Note: the PDK is modified. The flow below ran on ASAP7 with modified .lib files, in which the cells' delays, pin capacitances and power were randomly rescaled. The results are therefore not those of the original ASAP7. The other PDK files (.lef, .gds, wire RC) are unchanged.

File: src/rtl/prewish5k_input_conditioner.sv
// Button/DIP input conditioner: 2-flop sync, debounce, press/release/long-press events, DIP snapshot.
// Optional macro PREWISH_DIP_DEBOUNCE_EN adds a whole-vector DIP debouncer ahead of the snapshot.
module prewish5k_input_conditioner #(
  parameter int DEBOUNCE_BITS   = 16,
  parameter int LONG_PRESS_BITS = 26
) (
  input  logic       i_clk,
  input  logic       i_rst_n,
  input  logic       i_button_n,
  input  logic [7:0] i_dip_n,
  output logic       o_button,
  output logic       o_press,
  output logic       o_release,
  output logic       o_long_press,
  output logic [7:0] o_dip,
  output logic       o_dip_strobe
);

  typedef enum logic [1:0] {
    IDLE      = 2'd0,
    PRESSED   = 2'd1,
    LONG_HELD = 2'd2
  } state_e;

  localparam logic [DEBOUNCE_BITS-1:0]   DB_MAX   = '1;
  localparam logic [LONG_PRESS_BITS-1:0] HOLD_MAX = '1;

  logic       btn_meta_q, btn_sync_q;
  logic [7:0] dip_meta_q, dip_sync_q;
  logic       btn_level;
  logic [7:0] dip_level;
  logic [7:0] dip_snap;

  // NOTE: synchronizer flops reset to the raw idle level (1), not 0, so the
  // first cycles after reset never look like a pressed button.
  always_ff @(posedge i_clk or negedge i_rst_n) begin
    if (!i_rst_n) begin
      btn_meta_q <= 1'b1;
      btn_sync_q <= 1'b1;
      dip_meta_q <= 8'hFF;
      dip_sync_q <= 8'hFF;
    end else begin
      // NOTE: non-blocking assignments make both flops sample the old value
      // on the same edge; blocking here would collapse the chain to one flop.
      btn_meta_q <= i_button_n;
      btn_sync_q <= btn_meta_q;
      dip_meta_q <= i_dip_n;
      dip_sync_q <= dip_meta_q;
    end
  end

  assign btn_level = ~btn_sync_q;
  assign dip_level = ~dip_sync_q;

  // Button debounce: the stable level flips only after a full-length mismatch.
  logic                     stable_q, stable_d;
  logic [DEBOUNCE_BITS-1:0] db_cnt_q, db_cnt_d;
  logic                     btn_flip, btn_rise, btn_fall;

  always_comb begin
    // NOTE: every signal gets a default first so no path leaves it unassigned
    // (which would infer a latch).
    stable_d = stable_q;
    db_cnt_d = '0;
    btn_flip = 1'b0;
    if (btn_level != stable_q) begin
      if (db_cnt_q == DB_MAX) begin
        btn_flip = 1'b1;
        stable_d = ~stable_q;
      end else begin
        db_cnt_d = db_cnt_q + 1'b1;
      end
    end
  end

  assign btn_rise = btn_flip & ~stable_q;
  assign btn_fall = btn_flip &  stable_q;

  always_ff @(posedge i_clk or negedge i_rst_n) begin
    if (!i_rst_n) begin
      stable_q <= 1'b0;
      db_cnt_q <= '0;
    end else begin
      stable_q <= stable_d;
      db_cnt_q <= db_cnt_d;
    end
  end

`ifdef PREWISH_DIP_DEBOUNCE_EN
  // Whole-vector DIP debounce: any bit change restarts the stability count.
  logic [7:0]               dip_last_q, dip_deb_q;
  logic [DEBOUNCE_BITS-1:0] dip_cnt_q;

  always_ff @(posedge i_clk or negedge i_rst_n) begin
    if (!i_rst_n) begin
      dip_last_q <= 8'h00;
      dip_deb_q  <= 8'h00;
      dip_cnt_q  <= '0;
    end else begin
      dip_last_q <= dip_level;
      if (dip_level != dip_last_q) begin
        dip_cnt_q <= '0;
      end else if (dip_cnt_q == DB_MAX) begin
        dip_deb_q <= dip_last_q;
      end else begin
        dip_cnt_q <= dip_cnt_q + 1'b1;
      end
    end
  end

  assign dip_snap = dip_deb_q;
`else
  assign dip_snap = dip_level;
`endif

  // Press FSM; event outputs are registered on the same edge the debounced level flips.
  state_e                     state_q, state_d;
  logic [LONG_PRESS_BITS-1:0] hold_q, hold_d;
  logic                       press_q, press_d;
  logic                       release_q, release_d;
  logic                       long_q, long_d;
  logic [7:0]                 dip_q, dip_d;

  always_comb begin
    state_d   = state_q;
    hold_d    = hold_q;
    press_d   = 1'b0;
    release_d = 1'b0;
    long_d    = 1'b0;
    dip_d     = dip_q;
    unique case (state_q)
      IDLE: begin
        if (btn_rise) begin
          state_d = PRESSED;
          hold_d  = '0;
          press_d = 1'b1;
          dip_d   = dip_snap;
        end
      end
      PRESSED: begin
        // Release takes priority over a long press that saturates in the same cycle.
        if (btn_fall) begin
          state_d   = IDLE;
          release_d = 1'b1;
        end else if (hold_q == HOLD_MAX) begin
          state_d = LONG_HELD;
          long_d  = 1'b1;
        end else begin
          hold_d = hold_q + 1'b1;
        end
      end
      LONG_HELD: begin
        if (btn_fall) begin
          state_d   = IDLE;
          release_d = 1'b1;
        end
      end
      default: state_d = IDLE;
    endcase
  end

  always_ff @(posedge i_clk or negedge i_rst_n) begin
    if (!i_rst_n) begin
      state_q   <= IDLE;
      hold_q    <= '0;
      press_q   <= 1'b0;
      release_q <= 1'b0;
      long_q    <= 1'b0;
      dip_q     <= 8'h00;
    end else begin
      state_q   <= state_d;
      hold_q    <= hold_d;
      press_q   <= press_d;
      release_q <= release_d;
      long_q    <= long_d;
      dip_q     <= dip_d;
    end
  end

  assign o_button     = stable_q;
  assign o_press      = press_q;
  assign o_release    = release_q;
  assign o_long_press = long_q;
  assign o_dip        = dip_q;
  assign o_dip_strobe = press_q;

endmodule

File: config.mk
export PLATFORM = asap7
export DESIGN_NAME = prewish5k_input_conditioner
export DESIGN_NICKNAME = d
export VERILOG_FILES = /design/src/rtl/prewish5k_input_conditioner.sv
export SDC_FILE = /design/constraint.sdc
export NUM_CORES = 1
export LEC_CHECK = 0
export ABC_AREA = 0
export BC_NLDM_LIB_FILES = /design/modified/asap7sc7p5t_AO_RVT_FF_nldm_211120.lib /design/modified/asap7sc7p5t_INVBUF_RVT_FF_nldm_220122.lib /design/modified/asap7sc7p5t_OA_RVT_FF_nldm_211120.lib /design/modified/asap7sc7p5t_SIMPLE_RVT_FF_nldm_211120.lib /design/modified/asap7sc7p5t_SEQ_RVT_FF_nldm_220123.lib
export BUFFER_PORTS_ARGS = -buffer_cell BUFx2_ASAP7_75t_R
export CAP_MARGIN = 5
export CORE_ASPECT_RATIO = 0.7
export CORE_MARGIN = 1.5
export CORE_UTILIZATION = 45
export CORNER = BC
export CTS_BUF_LIST = BUFx8_ASAP7_75t_R BUFx16f_ASAP7_75t_R
export CTS_CLUSTER_SIZE = 8
export DETAILED_ROUTE_END_ITERATION = 10
export HOLD_SLACK_MARGIN = 6.0
export PLACE_DENSITY = 0.76
export SLEW_MARGIN = 25
export SYNTH_ARGS = -nofsm -noshare
export SYNTH_HDL_FRONTEND = slang
export SYNTH_SLANG_ARGS = --single-unit
File: constraint.sdc
# times in ps, capacitances in fF
create_clock -name i_clk -period 330 [get_ports i_clk]
set_clock_uncertainty 10 [all_clocks]
set_input_delay 33 -clock i_clk [delete_from_list [all_inputs] [get_ports i_clk]]
set_output_delay 33 -clock i_clk [all_outputs]
set_load 0.5 [all_outputs]
File: asap7_excerpts/config.mk
# Some lines of asap7/config.mk
# The design's config.mk overrides what is set with ?=.
export DONT_USE_CELLS          = *x1p*_ASAP7* *xp*_ASAP7*
export DONT_USE_CELLS          += SDF* ICG*
export IO_PLACER_H             ?= M4
export IO_PLACER_V             ?= M5
export PLACE_DENSITY ?= 0.60
export MIN_ROUTING_LAYER       ?= M2
export MIN_CLK_ROUTING_LAYER   ?= M4
export MAX_ROUTING_LAYER       ?= M7
File: asap7_excerpts/tech.lef
# Some lines of asap7/lef/asap7_tech_1x_201209.lef
LAYER M2
  TYPE ROUTING ;
  DIRECTION HORIZONTAL ;
  WIDTH 0.018 ;
  PITCH 0.045 0.036 ;
END M2
LAYER M3
  TYPE ROUTING ;
  DIRECTION VERTICAL ;
  PITCH 0.036 ;
  WIDTH 0.018 ;
END M3
LAYER M4
  TYPE ROUTING ;
  DIRECTION HORIZONTAL ;
  PITCH 0.048 ;
  WIDTH 0.024 ;
END M4
LAYER M5
  TYPE ROUTING ;
  DIRECTION VERTICAL ;
  PITCH 0.048 ;
  WIDTH 0.024 ;
END M5
LAYER M6
  TYPE ROUTING ;
  DIRECTION HORIZONTAL ;
  PITCH 0.064 ;
  WIDTH 0.032 ;
END M6
LAYER M7
  TYPE ROUTING ;
  DIRECTION VERTICAL ;
  PITCH 0.064 ;
  WIDTH 0.032 ;
  TYPE ROUTING ;
  DIRECTION VERTICAL ;
END M7
# Some lines of asap7/lef/asap7sc7p5t_28_R_1x_220121a.lef
SITE asap7sc7p5t
  CLASS CORE ;
  SIZE 0.054 BY 0.270 ;
END asap7sc7p5t
File: asap7_excerpts/setRC.tcl
# Some lines of asap7/setRC.tcl
# Resistance in kohm and capacitance in fF, per um of wire. Final timing uses extracted values instead.
set_layer_rc -layer M2 -resistance 4.62311E-02 -capacitance 1.84542E-01
set_layer_rc -layer M3 -resistance 3.63251E-02 -capacitance 1.53955E-01
set_layer_rc -layer M4 -resistance 2.03083E-02 -capacitance 1.89434E-01
set_layer_rc -layer M5 -resistance 1.93005E-02 -capacitance 1.71593E-01
set_layer_rc -layer M6 -resistance 1.18619E-02 -capacitance 1.76146E-01
set_layer_rc -layer M7 -resistance 1.25311E-02 -capacitance 1.47030E-01
set_wire_rc -signal -resistance 3.23151E-02 -capacitance 1.73323E-01
set_wire_rc -clock -resistance 5.13971E-02 -capacitance 1.44549E-01
File: asap7_excerpts/modified/cells.lib
/* modified .lib (not the original values) */
/* Excerpt of the modified library that the flow read. Cells: for some kinds of gate, the type with
   the most instances after synthesis (run 1). It also covers part of the worst setup path after
   synthesis (run 1). Delay tables are given for some arcs of that path, cut to the rows and columns
   near its slews and loads. Of an arc's conditions, only those that set its delay on the path are
   kept. Further tables are examples, with their first few index points only. All files have the
   units and conditions of the first. Everything else is left out. */
/* /design/modified/asap7sc7p5t_AO_RVT_FF_nldm_211120.lib (modified) */
library (asap7sc7p5t_AO_RVT_FF_nldm_211120) {
  delay_model : table_lookup;
  capacitive_load_unit (1,ff);
  leakage_power_unit : "1pW";
  time_unit : "1ps";
  voltage_unit : "1V";
  nom_voltage : 0.77;
  lu_table_template (delay_template_7x7_x1) {
    variable_1 : input_net_transition;
    variable_2 : total_output_net_capacitance;
  }
  power_lut_template (power_template_7x7_x1) {
    variable_1 : input_transition_time;
    variable_2 : total_output_net_capacitance;
  }
  cell (AO21x1_ASAP7_75t_R) {
    area : 0.08748;
    leakage_power () {
      value : 129.584;
    }
    pin (Y) {
      direction : output;
      function : "(A1 * A2) + (B)";
      internal_power () {
        related_pin : "B";
        when : "(!A1 * !A2)";
        rise_power (power_template_7x7_x1) {
          index_1 ("5, 10, 20");
          index_2 ("0.72, 1.44");
          values ( \
            "0.144493, 0.151291", \
            "0.137555, 0.143149", \
            "0.133493, 0.138563" \
          );
        }
      }
    }
    pin (A1) {
      direction : input;
      capacitance : 0.539407;
      rise_capacitance : 0.539407;
      fall_capacitance : 0.532089;
    }
    pin (A2) {
      direction : input;
      capacitance : 0.551731;
      rise_capacitance : 0.551731;
      fall_capacitance : 0.551581;
    }
    pin (B) {
      direction : input;
      capacitance : 0.551983;
      rise_capacitance : 0.545332;
      fall_capacitance : 0.551983;
    }
  }
  cell (AOI21x1_ASAP7_75t_R) {
    area : 0.11664;
    pin (Y) {
      direction : output;
      function : "(!A1 * !B) + (!A2 * !B)";
      timing () {
        related_pin : "A2";
        timing_sense : negative_unate;
        timing_type : combinational;
        cell_rise (delay_template_7x7_x1) {
          index_1 ("10, 20");
          index_2 ("0.36, 0.72");
          values ( \
            "6.91134, 7.81016", \
            "8.36149, 9.42021" \
          );
        }
      }
    }
    pin (A1) {
      direction : input;
      capacitance : 1.07862;
      rise_capacitance : 1.06425;
      fall_capacitance : 1.07862;
    }
    pin (A2) {
      direction : input;
      capacitance : 0.9481;
      rise_capacitance : 0.947291;
      fall_capacitance : 0.9481;
    }
    pin (B) {
      direction : input;
      capacitance : 1.08021;
      rise_capacitance : 1.08021;
      fall_capacitance : 1.07804;
    }
  }
}
/* /design/modified/asap7sc7p5t_INVBUF_RVT_FF_nldm_220122.lib (modified) */
library (asap7sc7p5t_INVBUF_RVT_FF_nldm_211120) {
  lu_table_template (delay_template_7x7_x1) {
    variable_1 : input_net_transition;
    variable_2 : total_output_net_capacitance;
  }
  cell (BUFx2_ASAP7_75t_R) {
    area : 0.0729;
    leakage_power () {
      value : 126.119;
    }
    pin (Y) {
      direction : output;
      function : "A";
    }
    pin (A) {
      direction : input;
      capacitance : 0.69245;
      rise_capacitance : 0.69245;
      fall_capacitance : 0.692047;
    }
  }
  cell (BUFx3_ASAP7_75t_R) {
    area : 0.08748;
    pin (Y) {
      direction : output;
      function : "A";
      timing () {
        related_pin : "A";
        timing_sense : positive_unate;
        timing_type : combinational;
        cell_fall (delay_template_7x7_x1) {
          index_1 ("5, 10, 20, 40, 80");
          index_2 ("2.88, 5.76, 11.52, 23.04");
          values ( \
            "16.405, 19.6375, 25.3468, 36.1474", \
            "18.327, 21.5514, 27.2629, 38.0799", \
            "21.9927, 25.2232, 30.95, 41.7583", \
            "27.6003, 30.974, 36.8135, 47.6731", \
            "35.4602, 39.026, 45.0025, 55.9456" \
          );
        }
      }
    }
    pin (A) {
      direction : input;
      capacitance : 0.832216;
      rise_capacitance : 0.832039;
      fall_capacitance : 0.832216;
    }
  }
  cell (INVx1_ASAP7_75t_R) {
    area : 0.04374;
    leakage_power () {
      value : 70.451;
    }
    pin (Y) {
      direction : output;
      function : "!A";
      timing () {
        related_pin : "A";
        timing_sense : negative_unate;
        timing_type : combinational;
        cell_rise (delay_template_7x7_x1) {
          index_1 ("5, 10");
          index_2 ("0.72, 1.44, 2.88");
          values ( \
            "5.66287, 7.81609, 12.0325", \
            "7.27438, 9.64965, 13.847" \
          );
        }
      }
    }
    pin (A) {
      direction : input;
      capacitance : 0.670042;
      rise_capacitance : 0.670004;
      fall_capacitance : 0.670042;
    }
  }
}
/* /design/modified/asap7sc7p5t_OA_RVT_FF_nldm_211120.lib (modified) */
library (asap7sc7p5t_OA_RVT_FF_nldm_211120) {
  lu_table_template (delay_template_7x7_x1) {
    variable_1 : input_net_transition;
    variable_2 : total_output_net_capacitance;
  }
  power_lut_template (power_template_7x7_x1) {
    variable_1 : input_transition_time;
    variable_2 : total_output_net_capacitance;
  }
  cell (OA21x2_ASAP7_75t_R) {
    area : 0.10206;
    leakage_power () {
      value : 136.152;
    }
    pin (Y) {
      direction : output;
      function : "(A1 * B) + (A2 * B)";
      timing () {
        related_pin : "B";
        timing_sense : positive_unate;
        timing_type : combinational;
        when : "(A1 * !A2)";
        cell_fall (delay_template_7x7_x1) {
          index_1 ("10, 20, 40, 80");
          index_2 ("2.88, 5.76, 11.52");
          values ( \
            "26.2195, 32.2274, 43.3328", \
            "31.249, 37.2955, 48.4072", \
            "38.6679, 44.8945, 56.1389", \
            "49.0173, 55.5313, 66.899" \
          );
        }
      }
      internal_power () {
        related_pin : "B";
        when : "(!A1 * A2)";
        rise_power (power_template_7x7_x1) {
          index_1 ("5, 10, 20");
          index_2 ("1.44, 2.88, 5.76");
          values ( \
            "0.234366, 0.245212, 0.257298", \
            "0.227998, 0.238124, 0.250852", \
            "0.222864, 0.23011, 0.234574" \
          );
        }
      }
    }
    pin (A1) {
      direction : input;
      capacitance : 0.550338;
      rise_capacitance : 0.543007;
      fall_capacitance : 0.550338;
    }
    pin (A2) {
      direction : input;
      capacitance : 0.577156;
      rise_capacitance : 0.577156;
      fall_capacitance : 0.577095;
    }
    pin (B) {
      direction : input;
      capacitance : 0.566326;
      rise_capacitance : 0.566326;
      fall_capacitance : 0.560034;
    }
  }
}
/* /design/modified/asap7sc7p5t_SIMPLE_RVT_FF_nldm_211120.lib (modified) */
library (asap7sc7p5t_SIMPLE_RVT_FF_nldm_250407) {
  lu_table_template (delay_template_7x7) {
    variable_1 : input_net_transition;
    variable_2 : total_output_net_capacitance;
  }
  cell (AND2x2_ASAP7_75t_R) {
    area : 0.08748;
    cell_leakage_power : 141.654;
    leakage_power () {
      value : 141.654;
    }
    pin (Y) {
      direction : output;
      function : "(A * B)";
      timing () {
        related_pin : "A";
        timing_sense : positive_unate;
        timing_type : combinational;
        cell_rise (delay_template_7x7) {
          index_1 ("5, 10, 20");
          index_2 ("1.44, 2.88");
          values ( \
            "15.0996, 17.6851", \
            "16.1074, 18.6905", \
            "17.9061, 20.5029" \
          );
        }
      }
    }
    pin (A) {
      direction : input;
      capacitance : 0.62208;
      rise_capacitance : 0.62208;
      fall_capacitance : 0.60966;
    }
    pin (B) {
      direction : input;
      capacitance : 0.634712;
      rise_capacitance : 0.633753;
      fall_capacitance : 0.634712;
    }
  }
  cell (NAND2x1_ASAP7_75t_R) {
    area : 0.08748;
    cell_leakage_power : 81.0553;
    leakage_power () {
      value : 81.0553;
    }
    pin (Y) {
      direction : output;
      function : "(!A) + (!B)";
      timing () {
        related_pin : "A";
        timing_sense : negative_unate;
        timing_type : combinational;
        cell_rise (delay_template_7x7) {
          index_1 ("5, 10, 20");
          index_2 ("0.72, 1.44");
          values ( \
            "12.0202, 15.1237", \
            "14.5607, 17.6827", \
            "19.0562, 22.7709" \
          );
        }
      }
    }
    pin (A) {
      direction : input;
      capacitance : 1.18688;
      rise_capacitance : 1.18688;
      fall_capacitance : 1.14984;
    }
    pin (B) {
      direction : input;
      capacitance : 1.1886;
      rise_capacitance : 1.18683;
      fall_capacitance : 1.1886;
    }
  }
  cell (NOR2x1_ASAP7_75t_R) {
    area : 0.08748;
    cell_leakage_power : 92.6633;
    leakage_power () {
      value : 92.6633;
    }
    pin (Y) {
      direction : output;
      function : "(!A * !B)";
      timing () {
        related_pin : "A";
        timing_sense : negative_unate;
        timing_type : combinational;
        cell_rise (delay_template_7x7) {
          index_1 ("5, 10, 20");
          index_2 ("0.72, 1.44, 2.88");
          values ( \
            "8.23732, 10.5307, 15.0163", \
            "9.71692, 12.0835, 16.5916", \
            "11.6231, 14.4448, 19.4539" \
          );
        }
      }
    }
    pin (A) {
      direction : input;
      capacitance : 0.99139;
      rise_capacitance : 0.958003;
      fall_capacitance : 0.99139;
    }
    pin (B) {
      direction : input;
      capacitance : 1.00481;
      rise_capacitance : 1.00481;
      fall_capacitance : 1.00303;
    }
  }
  cell (OR3x1_ASAP7_75t_R) {
    area : 0.08748;
    cell_leakage_power : 103.386;
    leakage_power () {
      value : 103.386;
    }
    pin (Y) {
      direction : output;
      function : "(A) + (B) + (C)";
      timing () {
        related_pin : "A";
        timing_sense : positive_unate;
        timing_type : combinational;
        cell_fall (delay_template_7x7) {
          index_1 ("5, 10, 20, 40");
          index_2 ("1.44, 2.88");
          values ( \
            "33.3129, 40.2029", \
            "35.2923, 42.1929", \
            "39.9034, 46.8042", \
            "47.2595, 54.338" \
          );
        }
      }
      timing () {
        related_pin : "B";
        timing_sense : positive_unate;
        timing_type : combinational;
        cell_fall (delay_template_7x7) {
          index_1 ("40, 80");
          index_2 ("0.72, 1.44");
          values ( \
            "42.0998, 46.3762", \
            "50.9441, 55.4299" \
          );
        }
      }
    }
    pin (A) {
      direction : input;
      capacitance : 0.640621;
      rise_capacitance : 0.640621;
      fall_capacitance : 0.639418;
    }
    pin (B) {
      direction : input;
      capacitance : 0.600923;
      rise_capacitance : 0.589431;
      fall_capacitance : 0.600923;
    }
    pin (C) {
      direction : input;
      capacitance : 0.633343;
      rise_capacitance : 0.6205;
      fall_capacitance : 0.633343;
    }
  }
  cell (OR4x1_ASAP7_75t_R) {
    area : 0.10206;
    pin (Y) {
      direction : output;
      function : "(A) + (B) + (C) + (D)";
      timing () {
        related_pin : "C";
        timing_sense : positive_unate;
        timing_type : combinational;
        cell_fall (delay_template_7x7) {
          index_1 ("5, 10, 20");
          index_2 ("0.72, 1.44, 2.88");
          values ( \
            "40.5178, 45.1873, 52.8084", \
            "41.9651, 46.6131, 54.2428", \
            "44.8277, 49.4698, 57.1" \
          );
        }
      }
    }
    pin (A) {
      direction : input;
      capacitance : 0.643791;
      rise_capacitance : 0.643791;
      fall_capacitance : 0.642272;
    }
    pin (B) {
      direction : input;
      capacitance : 0.601372;
      rise_capacitance : 0.590101;
      fall_capacitance : 0.601372;
    }
    pin (C) {
      direction : input;
      capacitance : 0.600087;
      rise_capacitance : 0.587673;
      fall_capacitance : 0.600087;
    }
    pin (D) {
      direction : input;
      capacitance : 0.617834;
      rise_capacitance : 0.604337;
      fall_capacitance : 0.617834;
    }
  }
  cell (TIEHIx1_ASAP7_75t_R) {
    area : 0.04374;
    cell_leakage_power : 1.72104;
    leakage_power () {
      value : 1.72104;
    }
    pin (H) {
      direction : output;
      function : "1";
    }
  }
  cell (XNOR2x2_ASAP7_75t_R) {
    area : 0.16038;
    cell_leakage_power : 165.171;
    leakage_power () {
      value : 165.171;
    }
    pin (Y) {
      direction : output;
      function : "(A * B) + (!A * !B)";
      timing () {
        related_pin : "A";
        timing_sense : non_unate;
        timing_type : combinational;
        cell_rise (delay_template_7x7) {
          index_1 ("5, 10");
          index_2 ("1.44, 2.88, 5.76");
          values ( \
            "23.4309, 25.9931, 30.5931", \
            "24.7365, 27.3048, 31.9001" \
          );
        }
      }
    }
    pin (A) {
      direction : input;
      capacitance : 1.19046;
      rise_capacitance : 1.18341;
      fall_capacitance : 1.19046;
    }
    pin (B) {
      direction : input;
      capacitance : 1.11577;
      rise_capacitance : 1.11577;
      fall_capacitance : 1.01004;
    }
  }
}
/* /design/modified/asap7sc7p5t_SEQ_RVT_FF_nldm_220123.lib (modified) */
library (asap7sc7p5t_SEQ_RVT_FF_nldm_220123) {
  lu_table_template (delay_template_7x7) {
    variable_1 : input_net_transition;
    variable_2 : total_output_net_capacitance;
  }
  power_lut_template (passive_power_template_7x1) {
    variable_1 : input_transition_time;
  }
  cell (DFFASRHQNx1_ASAP7_75t_R) {
    area : 0.37908;
    leakage_power () {
      value : 320.327;
    }
    pin (QN) {
      direction : output;
      function : "IQN";
      timing () {
        related_pin : "CLK";
        timing_sense : non_unate;
        timing_type : rising_edge;
        cell_fall (delay_template_7x7) {
          index_1 ("5, 10");
          index_2 ("1.44, 2.88, 5.76");
          values ( \
            "44.8892, 51.8998, 62.5928", \
            "46.5955, 53.6069, 64.2966" \
          );
        }
      }
    }
    pin (CLK) {
      direction : input;
      capacitance : 0.457868;
      rise_capacitance : 0.457868;
      fall_capacitance : 0.457692;
      internal_power () {
        when : "(!D * !RESETN * !SETN * !QN)";
        rise_power (passive_power_template_7x1) {
          index_1 ("5, 10");
          values ( \
            "0.291015, 0.286804" \
          );
        }
      }
    }
    pin (D) {
      direction : input;
      capacitance : 0.56732;
      rise_capacitance : 0.56732;
      fall_capacitance : 0.564665;
    }
    pin (RESETN) {
      direction : input;
      capacitance : 0.730647;
      rise_capacitance : 0.730647;
      fall_capacitance : 0.728276;
    }
    pin (SETN) {
      direction : input;
      capacitance : 1.05966;
      rise_capacitance : 1.05752;
      fall_capacitance : 1.05966;
    }
    ff (IQN,IQNN) {
      clear : "!SETN";
      clocked_on : "CLK";
      next_state : "!D";
      preset : "!RESETN";
    }
  }
}
Results with the modified .lib:
The excerpt's cells in the synthesized netlist (run 1)
{"cell_type": "DFFASRHQNx1", "n": 74, "total_area_um2": 28.052}
{"cell_type": "INVx1", "n": 27, "total_area_um2": 1.181}
{"cell_type": "AO21x1", "n": 24, "total_area_um2": 2.100}
{"cell_type": "OR3x1", "n": 24, "total_area_um2": 2.100}
{"cell_type": "OA21x2", "n": 21, "total_area_um2": 2.143}
{"cell_type": "AND2x2", "n": 17, "total_area_um2": 1.487}
{"cell_type": "NAND2x1", "n": 16, "total_area_um2": 1.400}
{"cell_type": "OR4x1", "n": 9, "total_area_um2": 0.919}
{"cell_type": "NOR2x1", "n": 7, "total_area_um2": 0.612}
{"cell_type": "BUFx2", "n": 7, "total_area_um2": 0.510}
{"cell_type": "AOI21x1", "n": 6, "total_area_um2": 0.700}
{"cell_type": "BUFx3", "n": 4, "total_area_um2": 0.350}
{"cell_type": "XNOR2x2", "n": 2, "total_area_um2": 0.321}
{"cell_type": "TIEHIx1", "n": 1, "total_area_um2": 0.044}
{"cell_type": "other types (13)", "n": 65, "total_area_um2": 7.028}
{"cell_type": "all cells", "n": 304, "total_area_um2": 48.945}

Cell delays on the worst setup path before layout (run 1)
No wires, ideal clock.
{"block": "synth_launch", "path_kind": "reg-to-reg", "launch_clock_arrival_ps": 0.0}
{"cell_type": "DFFASRHQNx1", "arc": "CLK -> QN", "edge_in_out": "rise -> fall", "in_slew_ps": 0.0, "load_fF": 2.82, "arc_delay_ps": 49.9, "out_arrival_ps": 49.9}
{"cell_type": "OR5x1", "arc": "C -> Y", "edge_in_out": "fall -> fall", "in_slew_ps": 29.5, "load_fF": 3.97, "arc_delay_ps": 73.9, "out_arrival_ps": 123.8}
{"cell_type": "OR3x1", "arc": "B -> Y", "edge_in_out": "fall -> fall", "in_slew_ps": 45.3, "load_fF": 0.83, "arc_delay_ps": 43.9, "out_arrival_ps": 167.8}
{"cell_type": "BUFx3", "arc": "A -> Y", "edge_in_out": "fall -> fall", "in_slew_ps": 16.1, "load_fF": 7.22, "arc_delay_ps": 25.2, "out_arrival_ps": 193.0}
{"cell_type": "OR3x1", "arc": "A -> Y", "edge_in_out": "fall -> fall", "in_slew_ps": 18.1, "load_fF": 1.81, "arc_delay_ps": 40.8, "out_arrival_ps": 233.8}
{"cell_type": "OA21x2", "arc": "B -> Y", "edge_in_out": "fall -> fall", "in_slew_ps": 23.6, "load_fF": 4.57, "arc_delay_ps": 36.1, "out_arrival_ps": 270.0}
{"cell_type": "BUFx3", "arc": "A -> Y", "edge_in_out": "fall -> fall", "in_slew_ps": 25.9, "load_fF": 5.61, "arc_delay_ps": 26.8, "out_arrival_ps": 296.7}
{"cell_type": "OR4x1", "arc": "C -> Y", "edge_in_out": "fall -> fall", "in_slew_ps": 15.5, "load_fF": 0.95, "arc_delay_ps": 45.0, "out_arrival_ps": 341.7}
{"cell_type": "AOI21x1", "arc": "A2 -> Y", "edge_in_out": "fall -> rise", "in_slew_ps": 19.0, "load_fF": 0.57, "arc_delay_ps": 8.8, "out_arrival_ps": 350.6}
{"block": "synth_capture", "t_arrival_ps": 350.6, "required_ps": 303.3, "setup_slack_ps": -47.2}

Results with the modified .lib:
==> flow_metrics.env, run 1 <==
export IMPL_total_leakage_power_nw=54.45
export IMPL_clk_latency_ps=50
export IMPL_ff2ff_path_depth=9
export IMPL_cts_root_buffer="BUFx8"
export IMPL_die_w_um=15.47
export IMPL_synth_fa_ha_area_share_pct=0
export IMPL_crit_path_top_delay_cell="OR5x1"
export IMPL_start_util_pct=47.08
export IMPL_combPwrFrac_pct=6.4
export IMPL_final_cell_area_sq_um=65.03
export IMPL_synthXorXnorAreaFrac_pct=1.311
export IMPL_tightest_slew_ps=216.0
export IMPL_p_int_mw=0.3693
export IMPL_power_density_mw_per_mm2=7888
export IMPL_ys_types=27
export IMPL_cts_buffers=9
export IMPL_sw_frac_of_total_pct=27.99
export IMPL_synth_comb_area_leader="simple AND/OR/NAND/NOR gates"
export IMPL_via_per_inst=6.328
export IMPL_grt_pass1_vias=3270
export IMPL_slew_violations=0
export IMPL_violations="negative hold slack, negative setup slack"
export IMPL_wl_m3_um=452
export IMPL_grt_pass1_wl_um=1522
export IMPL_path_clk_slew_ps=13
export IMPL_dr_total_vias=3512
export IMPL_timing_hold_ws_ps=-0.3503
export IMPL_die_h_um=11.73
export IMPL_drc=0
export IMPL_ys_warn_count=1
export IMPL_cp_cell_sequence="OR5x1, OR3x1, BUFx3, BUFx3, OA21x2, NAND2x2, BUFx6f, OAI21x1, OA21x2"
export IMPL_maxCapViolations=0
export IMPL_avgSynthCellArea_sq_um=0.1610
export IMPL_setup_viol=27
export IMPL_dpl_instance_area_sq_um=59.59
export IMPL_gr_usage_all_layers_pct=6.461
export IMPL_fin_util_pct=62.55
export IMPL_timing_final_crit_period_ps=345.2
export IMPL_core_area_sq_um=104.0
export IMPL_fin_tns_setup_ps=-265.6
export IMPL_status="finished, violations left"
export IMPL_power_mw=0.5129
export IMPL_synth_seq_cells=74
export IMPL_rows=31
export IMPL_cp_arrival_ps=379
export IMPL_fmax_mhz=2897
export IMPL_mostFrequentLayoutCells="DFFASRHQNx1 (74), TIEHIx1 (74), BUFx3 (54)"
export IMPL_die_area_sq_um=181.3
export IMPL_p_seq_share_pct=36.0
export IMPL_synth_compound_area_share_pct=16.47
export IMPL_syn_area_sq_um=48.95
export IMPL_diodes=0
export IMPL_cts_sinks=74
export IMPL_post_drt_wl_per_cell_um=1.652
export IMPL_layoutNonFillerInstCount=555
export IMPL_power_frac_clock_pct=57.6
export IMPL_crit_type="flop to flop"
export IMPL_critPathMaxFanout=10
export IMPL_wl_m4_um=91
export IMPL_ir_drop_mv=2.580
export IMPL_setup_ws_ps=-15.19
export IMPL_synth_seq_area_share_pct=57.31
export IMPL_drive_above_1_share_pct=38.74
export IMPL_hold_viol=1
export IMPL_yosys_area_share_simple_pct=20.41
export IMPL_finalWirelength_um=917
export IMPL_clockBufferDepth=2
export IMPL_slowest_delay_ps=62
export IMPL_drtIter0Drc=60
export IMPL_fin_crit_sh_pct=104.6
export IMPL_area_delta_synth_final_pct=32.86
export IMPL_detail_route_antenna_nets=0
export IMPL_rsz0062_at_grt="true"
export IMPL_slew_headroom_pct=32.52
export IMPL_post_dp_hpwl_um=646.3
export IMPL_wl_m2_um=352
export IMPL_place_inst=502
export IMPL_firstDrtPassIters=3
export IMPL_nets=499
export IMPL_portBuffers=23
export IMPL_gp_congestion=0.5244
export IMPL_cp_required_ps=364
export IMPL_synth_cells=304
export IMPL_overflow=0
export IMPL_cp_end_kind="flop"
export IMPL_cts_max_level=3
export IMPL_grt_max_degree=46
export IMPL_power_switching_mw=0.1436
export IMPL_hold_path_class="input pin to asynchronous set/reset pin"
export IMPL_start_kind="flop"
export IMPL_dp_slack_ps=-20.62
export IMPL_cts_tree="done"
export IMPL_pin_count=24
[path summary, 6_finish.rpt]
check,startpoint,endpoint,slack [ps]
setup / recovery,db_cnt_q[5]$_DFF_PN0_,hold_q[5]$_DFFE_PN0P_,-15
hold / removal,i_rst_n,o_dip[3]$_DFFE_PN0P_,-0.4
setup reg to reg,db_cnt_q[5]$_DFF_PN0_,hold_q[5]$_DFFE_PN0P_,-15
hold reg to reg,dip_meta_q[7]$_DFF_PN1_,dip_sync_q[7]$_DFF_PN1_,23
max in group asynchronous,i_rst_n,btn_meta_q$_DFF_PN1_,209
min in group i_clk,i_dip_n[0],dip_meta_q[0]$_DFF_PN1_,15
[worst max-delay path, delay by kind of cell, from the launching register on]
kind,cells,cell delay [ps]
flip-flops,1,49
buffers and inverters,3,69
AO/OA/AOI/OAI,3,76
AND/OR/NAND/NOR,3,131
[cell type report]
cell class	instances	area, sq um
Inverter	29	1.341
Clock inverter	4	0.2916
Multi-Input combinational cell	189	18.84
Tie cell	74	3.237
Tap cell	62	1.808
Clock buffer	12	2.100
Fill cell	465	38.93
Sequential cell	74	28.05
Timing Repair Buffer	111	9.360
[repair_timing]
item,4_1_cts,5_1_grt
pin swaps,19,5
setup endpoints to repair,27,28
setup buffers,9,1
endpoints found under the hold margin,9,0
hold buffers,27,0
gates resized for setup,7,0
[power groups by stage]
stage | combinational (mW) | clock (mW) | sequential (mW)
after CTS | 0.0323 | 0.298 | 0.185
final | 0.0330 | 0.295 | 0.185
after detailed placement | 0.0251 | 0 | 0.189
after global placement | 0.0249 | 0 | 0.189
after floorplan | 0.0130 | 0 | 0.189
after global routing | 0.0352 | 0.307 | 0.185
[flip-flops by register name, indices dropped and copies added (netlist names), 2 cells and up]
signal	count
o_dip	8
dip_sync_q	8
hold_q	26
dip_meta_q	8
state_q	2
db_cnt_q	16
[cells in the mapped netlist (all sizes together)]
cell type | number | share of area (%)
AND2 | 17 | 3.0
AND3 | 11 | 2.0
AND4 | 1 | 0.21
AO21 | 24 | 4.3
AOI21 | 6 | 1.4
AOI22 | 1 | 0.30
BUF | 11 | 1.8
DFFASRHQN | 74 | 57
INV | 29 | 2.7
NAND2 | 17 | 3.2
NOR2 | 7 | 1.3
NOR3 | 2 | 0.66
OA21 | 21 | 4.4
OA211 | 3 | 0.71
OAI21 | 20 | 4.8
OAI22 | 2 | 0.60
OR2 | 13 | 2.3
OR3 | 25 | 4.5
OR4 | 9 | 1.9
OR5 | 6 | 1.4
TIEHI | 1 | 0.089
XNOR2 | 2 | 0.66
XOR2 | 2 | 0.66
[layer usage]
layer  GRT usage, %  part of all wire (%)  vias to the layer above
M1                -                     -                     1326
M2            14.83                    38                     1943
M3            12.70                    49                      217
M4            2.287                   9.9                       26
M5            1.722                   2.2                        0
M6                0                     0                        0
M7                0                     0                        -
[cell families after synthesis]
group | count (synthesis)
AND/OR/NAND/NOR | 108
AO/OA/AOI/OAI | 77
other | 1
buffers and inverters | 40
flip-flops | 74
XOR/XNOR | 4
(Power assumes the default switching activity.)
==> run 2, diff against run 1 <==
RECOVER_POWER = 50   (was unset)
Results with the modified .lib:
==> run 2 against run 1 <==
Net effect:
- the run still ends with negative hold slack, negative setup slack unresolved
- cell count did not move
- fmax fell by 0.12%
- sequential power is essentially flat
- flip-flop and latch count unchanged
- combinational power decreased by 2%
- total power about the same
- wire length grew 0.76%
- non-clock buffer count unchanged
- utilization down 0.070 points
- critical path depth stayed put
- register-to-register slack barely moved
- final area shrank 0.11%
- critical endpoint unchanged
- largest power group unchanged
==> flow_metrics.env, run 2 (synthesized netlist as in run 1, its figures left out) <==
export IMPL_timing_hold_ws_ps=-2.196
export IMPL_fin_tns_setup_ps=-276.2
export IMPL_mostFrequentLayoutCells="DFFASRHQNx1 (74), TIEHIx1 (74), BUFx3 (54)"
export IMPL_p_int_mw=0.3688
export IMPL_post_dp_hpwl_um=646.3
export IMPL_crit_end="hold_q[5]$_DFFE_PN0P_"
export IMPL_finalWirelength_um=924
export IMPL_hold_viol=1
export IMPL_start_kind="flop"
export IMPL_drive_above_1_share_pct=38.74
export IMPL_grt_pass1_vias=3270
export IMPL_clk_latency_ps=50
export IMPL_p_seq_share_pct=36.0
export IMPL_firstDrtPassIters=4
export IMPL_top_register="hold_q"
export IMPL_drtIter0Drc=72
export IMPL_die_area_sq_um=181.3
export IMPL_wl_m2_um=353
export IMPL_largest_reg_flops=26
export IMPL_start_util_pct=47.08
export IMPL_die_w_um=15.47
export IMPL_timing_final_crit_period_ps=345.6
export IMPL_fin_crit_sh_pct=104.7
export IMPL_detail_route_antenna_nets=0
export IMPL_cts_buffers=9
export IMPL_nFillCells=467
export IMPL_grt_max_degree=46
export IMPL_gp_congestion=0.5244
export IMPL_combPwrFrac_pct=6.3
export IMPL_cts_sinks=74
export IMPL_rows=31
export IMPL_cts_max_level=3
export IMPL_hold_path_class="input pin to asynchronous set/reset pin"
export IMPL_status="finished, violations left"
export IMPL_tightest_slew_ps=211.1
export IMPL_violations="negative hold slack, negative setup slack"
export IMPL_cts_tree="done"
export IMPL_rr_startpoint="db_cnt_q[5]$_DFF_PN0_"
export IMPL_path_clk_slew_ps=14
export IMPL_portBuffers=23
export IMPL_via_per_inst=6.470
export IMPL_crit_type="flop to flop"
export IMPL_crit_start="db_cnt_q[5]$_DFF_PN0_"
export IMPL_area_delta_synth_final_pct=32.71
export IMPL_grt_pass1_wl_um=1522
export IMPL_dr_total_vias=3591
export IMPL_dp_slack_ps=-20.62
export IMPL_fmax_mhz=2894
export IMPL_gr_usage_all_layers_pct=6.461
export IMPL_overflow=0
export IMPL_drc=0
export IMPL_wl_m4_um=94
export IMPL_power_switching_mw=0.1442
export IMPL_maxCapViolations=0
export IMPL_power_frac_clock_pct=57.7
export IMPL_nets=499
export IMPL_wl_m3_um=454
export IMPL_core_area_sq_um=104.0
export IMPL_r2r_setup_slack_ps=-16
export IMPL_slew_violations=0
export IMPL_cp_required_ps=364
export IMPL_power_density_mw_per_mm2=7899
export IMPL_slew_headroom_pct=34.04
export IMPL_r2r_end="hold_q[5]$_DFFE_PN0P_"
export IMPL_cts_root_buffer="BUFx8"
export IMPL_total_leakage_power_nw=54.32
export IMPL_pin_count=24
export IMPL_die_h_um=11.73
export IMPL_cp_end_kind="flop"
export IMPL_diodes=0
export IMPL_critPathMaxFanout=10
export IMPL_setup_viol=27
export IMPL_setup_ws_ps=-15.60
export IMPL_regArea_sq_um=28.05
export IMPL_ir_drop_mv=2.594
export IMPL_post_drt_wl_per_cell_um=1.665
export IMPL_power_mw=0.5131
export IMPL_clockBufferDepth=2
export IMPL_sw_frac_of_total_pct=28.10
export IMPL_rsz0062_at_grt="true"
export IMPL_ff2ff_path_depth=9
export IMPL_reg_largest_list="hold_q x26, db_cnt_q x16"
export IMPL_multi_input_area_sq_um=18.84
export IMPL_cp_arrival_ps=380
==> run 2: cell count changes in the layout (fill, tap and decap cells not counted) <==
cell    before  now
BUFx2       50   51
BUFx6f       6    5
==> run 2: how the worst min path moves through the flow <==
stage / startpoint / to / slack, ps / cells after the start
after floorplan: i_rst_n / btn_meta_q$_DFF_PN1_ / -6 / 0
after global routing: i_rst_n / o_dip[3]$_DFFE_PN0P_ / 5 / 1
final: i_rst_n / o_dip[3]$_DFFE_PN0P_ / -2 / 1
after CTS: i_rst_n / o_dip[3]$_DFFE_PN0P_ / 8 / 1
after global placement: dip_meta_q[1]$_DFF_PN1_ / dip_sync_q[1]$_DFF_PN1_ / 24 / 1
after detailed placement: dip_meta_q[5]$_DFF_PN1_ / dip_sync_q[5]$_DFF_PN1_ / 25 / 1
==> run 2: critical path, cell delays in order, from the launching register on <==
cell	delay, ps
DFFASRHQNx1	49
OR5x1	61
OR3x1	44
BUFx3	25
BUFx3	19
OA21x2	36
NAND2x2	25
BUFx6f	25
OAI21x1	12
OA21x2	27
==> run 2: power groups by stage <==
stage / logic (mW) / registers [mW] / clock network (mW)
3_3_place_gp: 0.0249 / 0.189 / 0
4_1_cts: 0.0323 / 0.185 / 0.298
5_1_grt: 0.0346 / 0.185 / 0.307
3_5_place_dp: 0.0251 / 0.189 / 0
6_report: 0.0325 / 0.185 / 0.296
2_1_floorplan: 0.0130 / 0.189 / 0
==> run 2: layout make-up <==
type	count	area share (%)
Sequential cell	74	43.19
Tie cell	74	4.983
Inverter	29	2.065
Clock inverter	4	0.4489
Timing Repair Buffer	111	14.30
Tap cell	62	2.783
Clock buffer	12	3.232
Multi-Input combinational cell	189	29.00
==> run 2: timing repair <==
item / in CTS / in global routing
setup endpoints to repair: 27 / 28
setup buffers: 9 / 1
resized for setup: 7 / 0
hold buffers: 27 / 0
pin swaps: 19 / 5
endpoints found under the hold margin: 9 / 0
==> run 2: per-stage QoR <==
| step | cells | util, % | area [sq um] |
|---|---|---|---|
| final | 555 | 62.48 | 64.95 |
| after global routing | 555 | 62.48 | 64.95 |
| after CTS | 554 | 62.47 | 64.94 |
| after detailed placement | 502 | 57.32 | 59.59 |
| after global placement | 502 | 57.32 | 59.59 |
| after floorplan | 377 | - | 52.33 |
==> run 2: metal layers <==
layer | global-route usage [%] | vias to the layer above | share of wire [%]
M2 | 14.83 | 2022 | 38
M1 | - | 1326 | -
M5 | 1.722 | 0 | 2.3
M7 | 0 | - | 0
M4 | 2.287 | 28 | 10
M6 | 0 | 0 | 0
M3 | 12.70 | 215 | 49
==> run 3, diff against run 2 <==
PLACE_DENSITY = 0.73   (was 0.76)
clock period = 450 ps   (was 330 ps; I/O delays follow)
Results with the modified .lib:
==> run 3 against run 2 <==
Net effect:
- the run now ends clean
- fmax fell by 15%
- setup slack gained 60 ps
- die area unchanged
- utilization decreased by 5.6 points
- combinational power is 37% lower
- largest cell class unchanged
==> flow_metrics.env, run 3 (synthesized netlist as in run 1, its figures left out) <==
export IMPL_cts_setup_buffers=0
export IMPL_overflow=0
export IMPL_detail_route_antenna_nets=0
export IMPL_worst_path_buf_inv=1
export IMPL_start_kind="flop"
export IMPL_slew_headroom_pct=44.04
export IMPL_fmax_mhz=2467
export IMPL_top_register="hold_q"
export IMPL_pin_count=24
export IMPL_crit_path_top_delay_cell="OR5x1"
export IMPL_area_delta_synth_final_pct=20.82
export IMPL_die_area_sq_um=181.3
export IMPL_cts_root_buffer="BUFx8"
export IMPL_hold_viol=0
export IMPL_setup_viol=0
export IMPL_largest_reg_flops=26
export IMPL_fin_util_pct=56.89
export IMPL_drive_above_1_share_pct=29.30
export IMPL_cts_sinks=74
export IMPL_drtIter0Drc=93
export IMPL_ff2ff_path_depth=7
export IMPL_power_frac_clock_pct=57.6
export IMPL_gp_congestion=0.5296
export IMPL_combPwrFrac_pct=5.6
export IMPL_r2r_end="hold_q[18]$_DFFE_PN0P_"
export IMPL_final_cell_area_sq_um=59.14
export IMPL_p_int_mw=0.2504
export IMPL_post_dp_hpwl_um=573.9
export IMPL_fin_tns_setup_ps=0
export IMPL_reg_largest_list="hold_q x26, db_cnt_q x16"
export IMPL_cts_buffers=9
export IMPL_cp_arrival_ps=427
export IMPL_die_w_um=15.47
export IMPL_cp_end_kind="flop"
export IMPL_slew_violations=0
export IMPL_fin_crit_sh_pct=90.09
export IMPL_diodes=0
export IMPL_nets=436
export IMPL_ir_drop_mv=2.340
export IMPL_core_area_sq_um=104.0
export IMPL_via_per_inst=6.571
export IMPL_cts_tree="done"
export IMPL_drc=0
export IMPL_r2r_setup_slack_ps=45
export IMPL_dpl_instance_area_sq_um=55.43
export IMPL_critical_path_top_delay_family="simple AND/OR/NAND/NOR gates"
export IMPL_die_h_um=11.73
export IMPL_power_mw=0.3678
export IMPL_sw_frac_of_total_pct=31.92
export IMPL_power_switching_mw=0.1174
export IMPL_total_leakage_power_nw=40.71
export IMPL_grt_pass1_vias=3004
export IMPL_post_drt_wl_per_cell_um=1.646
export IMPL_status="finished, final reports clean"
export IMPL_grt_max_degree=40
export IMPL_portBuffers=23
export IMPL_finalWirelength_um=810
export IMPL_cts_max_level=3
export IMPL_clk_latency_ps=51
export IMPL_grt_pass1_wl_um=1378
export IMPL_rsz0062_at_grt="false"
export IMPL_tightest_slew_ps=179.1
export IMPL_p_seq_share_pct=36.9
export IMPL_power_density_mw_per_mm2=6219
export IMPL_maxCapViolations=0
export IMPL_firstDrtPassIters=2
export IMPL_cp_required_ps=472
export IMPL_timing_final_crit_period_ps=405.4
export IMPL_timing_hold_ws_ps=7.824
export IMPL_crit_top_cell="OA21x2"
export IMPL_cp_cell_sequence="OR4x1, OR5x1, NOR3x1, OA21x2, INVx2, OA21x2, OAI22x1"
export IMPL_gr_usage_all_layers_pct=5.797
export IMPL_start_util_pct=47.08
export IMPL_critPathMaxFanout=12
export IMPL_path_clk_slew_ps=15
export IMPL_crit_type="flop to flop"
export IMPL_dr_total_vias=3233
export IMPL_slowest_delay_ps=75
export IMPL_hold_path_class="input pin to asynchronous set/reset pin"
export IMPL_rr_startpoint="hold_q[0]$_DFFE_PN0P_"
export IMPL_mostFrequentLayoutCells="DFFASRHQNx1 (74), TIEHIx1 (74), BUFx2 (42)"
export IMPL_rows=31
export IMPL_clockBufferDepth=2
## run 3: cell types whose count changed in the layout (fill, tap and decap cells not counted), sizes merged
cell,change
BUF,-66
INV,+2
CKINVDC,+1
## run 3: how the worst max path moves through the flow
stage | startpoint | to | slack (ps) | cells after the start
after detailed placement | hold_q[0]$_DFFE_PN0P_ | hold_q[22]$_DFFE_PN0P_ | 51 | 7
final | hold_q[0]$_DFFE_PN0P_ | hold_q[18]$_DFFE_PN0P_ | 45 | 7
after global routing | hold_q[0]$_DFFE_PN0P_ | hold_q[18]$_DFFE_PN0P_ | 33 | 7
after global placement | hold_q[0]$_DFFE_PN0P_ | hold_q[22]$_DFFE_PN0P_ | 58 | 7
after floorplan | db_cnt_q[3]$_DFF_PN0_ | hold_q[21]$_DFFE_PN0P_ | 73 | 8
after CTS | hold_q[0]$_DFFE_PN0P_ | hold_q[18]$_DFFE_PN0P_ | 48 | 7
## run 3: cell type report
type	count	area [sq um]
clock inverters	7	0.8894
multi-input cells	189	18.69
clock buffers	9	1.575
fillers	553	44.82
inverters	29	1.298
tie cells	74	3.237
repair buffers	48	3.587
well taps	62	1.808
flip-flops and latches	74	28.05
## run 3: power by group through the flow
stage | sequential, mW | clock [mW] | combinational, mW
4_1_cts | 0.136 | 0.214 | 0.0206
5_1_grt | 0.136 | 0.223 | 0.0220
2_1_floorplan | 0.139 | 0 | 0.00956
3_5_place_dp | 0.139 | 0 | 0.0171
3_3_place_gp | 0.139 | 0 | 0.0169
6_report | 0.136 | 0.212 | 0.0204
## run 3: per-layer routing
layer / track usage [%] / vias to the layer above / wire length (um)
M7: 0 / - / 0
M6: 0 / 0 / 0
M5: 1.837 / 0 / 21
M4: 2.116 / 20 / 74
M3: 11.02 / 170 / 384
M2: 13.43 / 1842 / 330
M1: - / 1201 / -
## run 3: through the flow
step | std cells | setup WS (ps)
after CTS | 492 | 48.25
after detailed placement | 458 | 51.42
after global placement | 458 | 57.58
final | 492 | 44.61
after floorplan | 377 | 72.79
after global routing | 492 | 33.29
## run 3: worst register-to-register path, stage by stage (launching register included)
cell         delay (ps)
DFFASRHQNx1          66
OR4x1                71
OR5x1                76
NOR3x1               28
OA21x2               61
INVx2                24
OA21x2               34
OAI22x1              17
## run 3: what timing repair did
action | 4_1_cts | 5_1_grt
hold buffers | 18 | 0
resized for setup | 0 | 0
hold endpoints to repair | 9 | 0
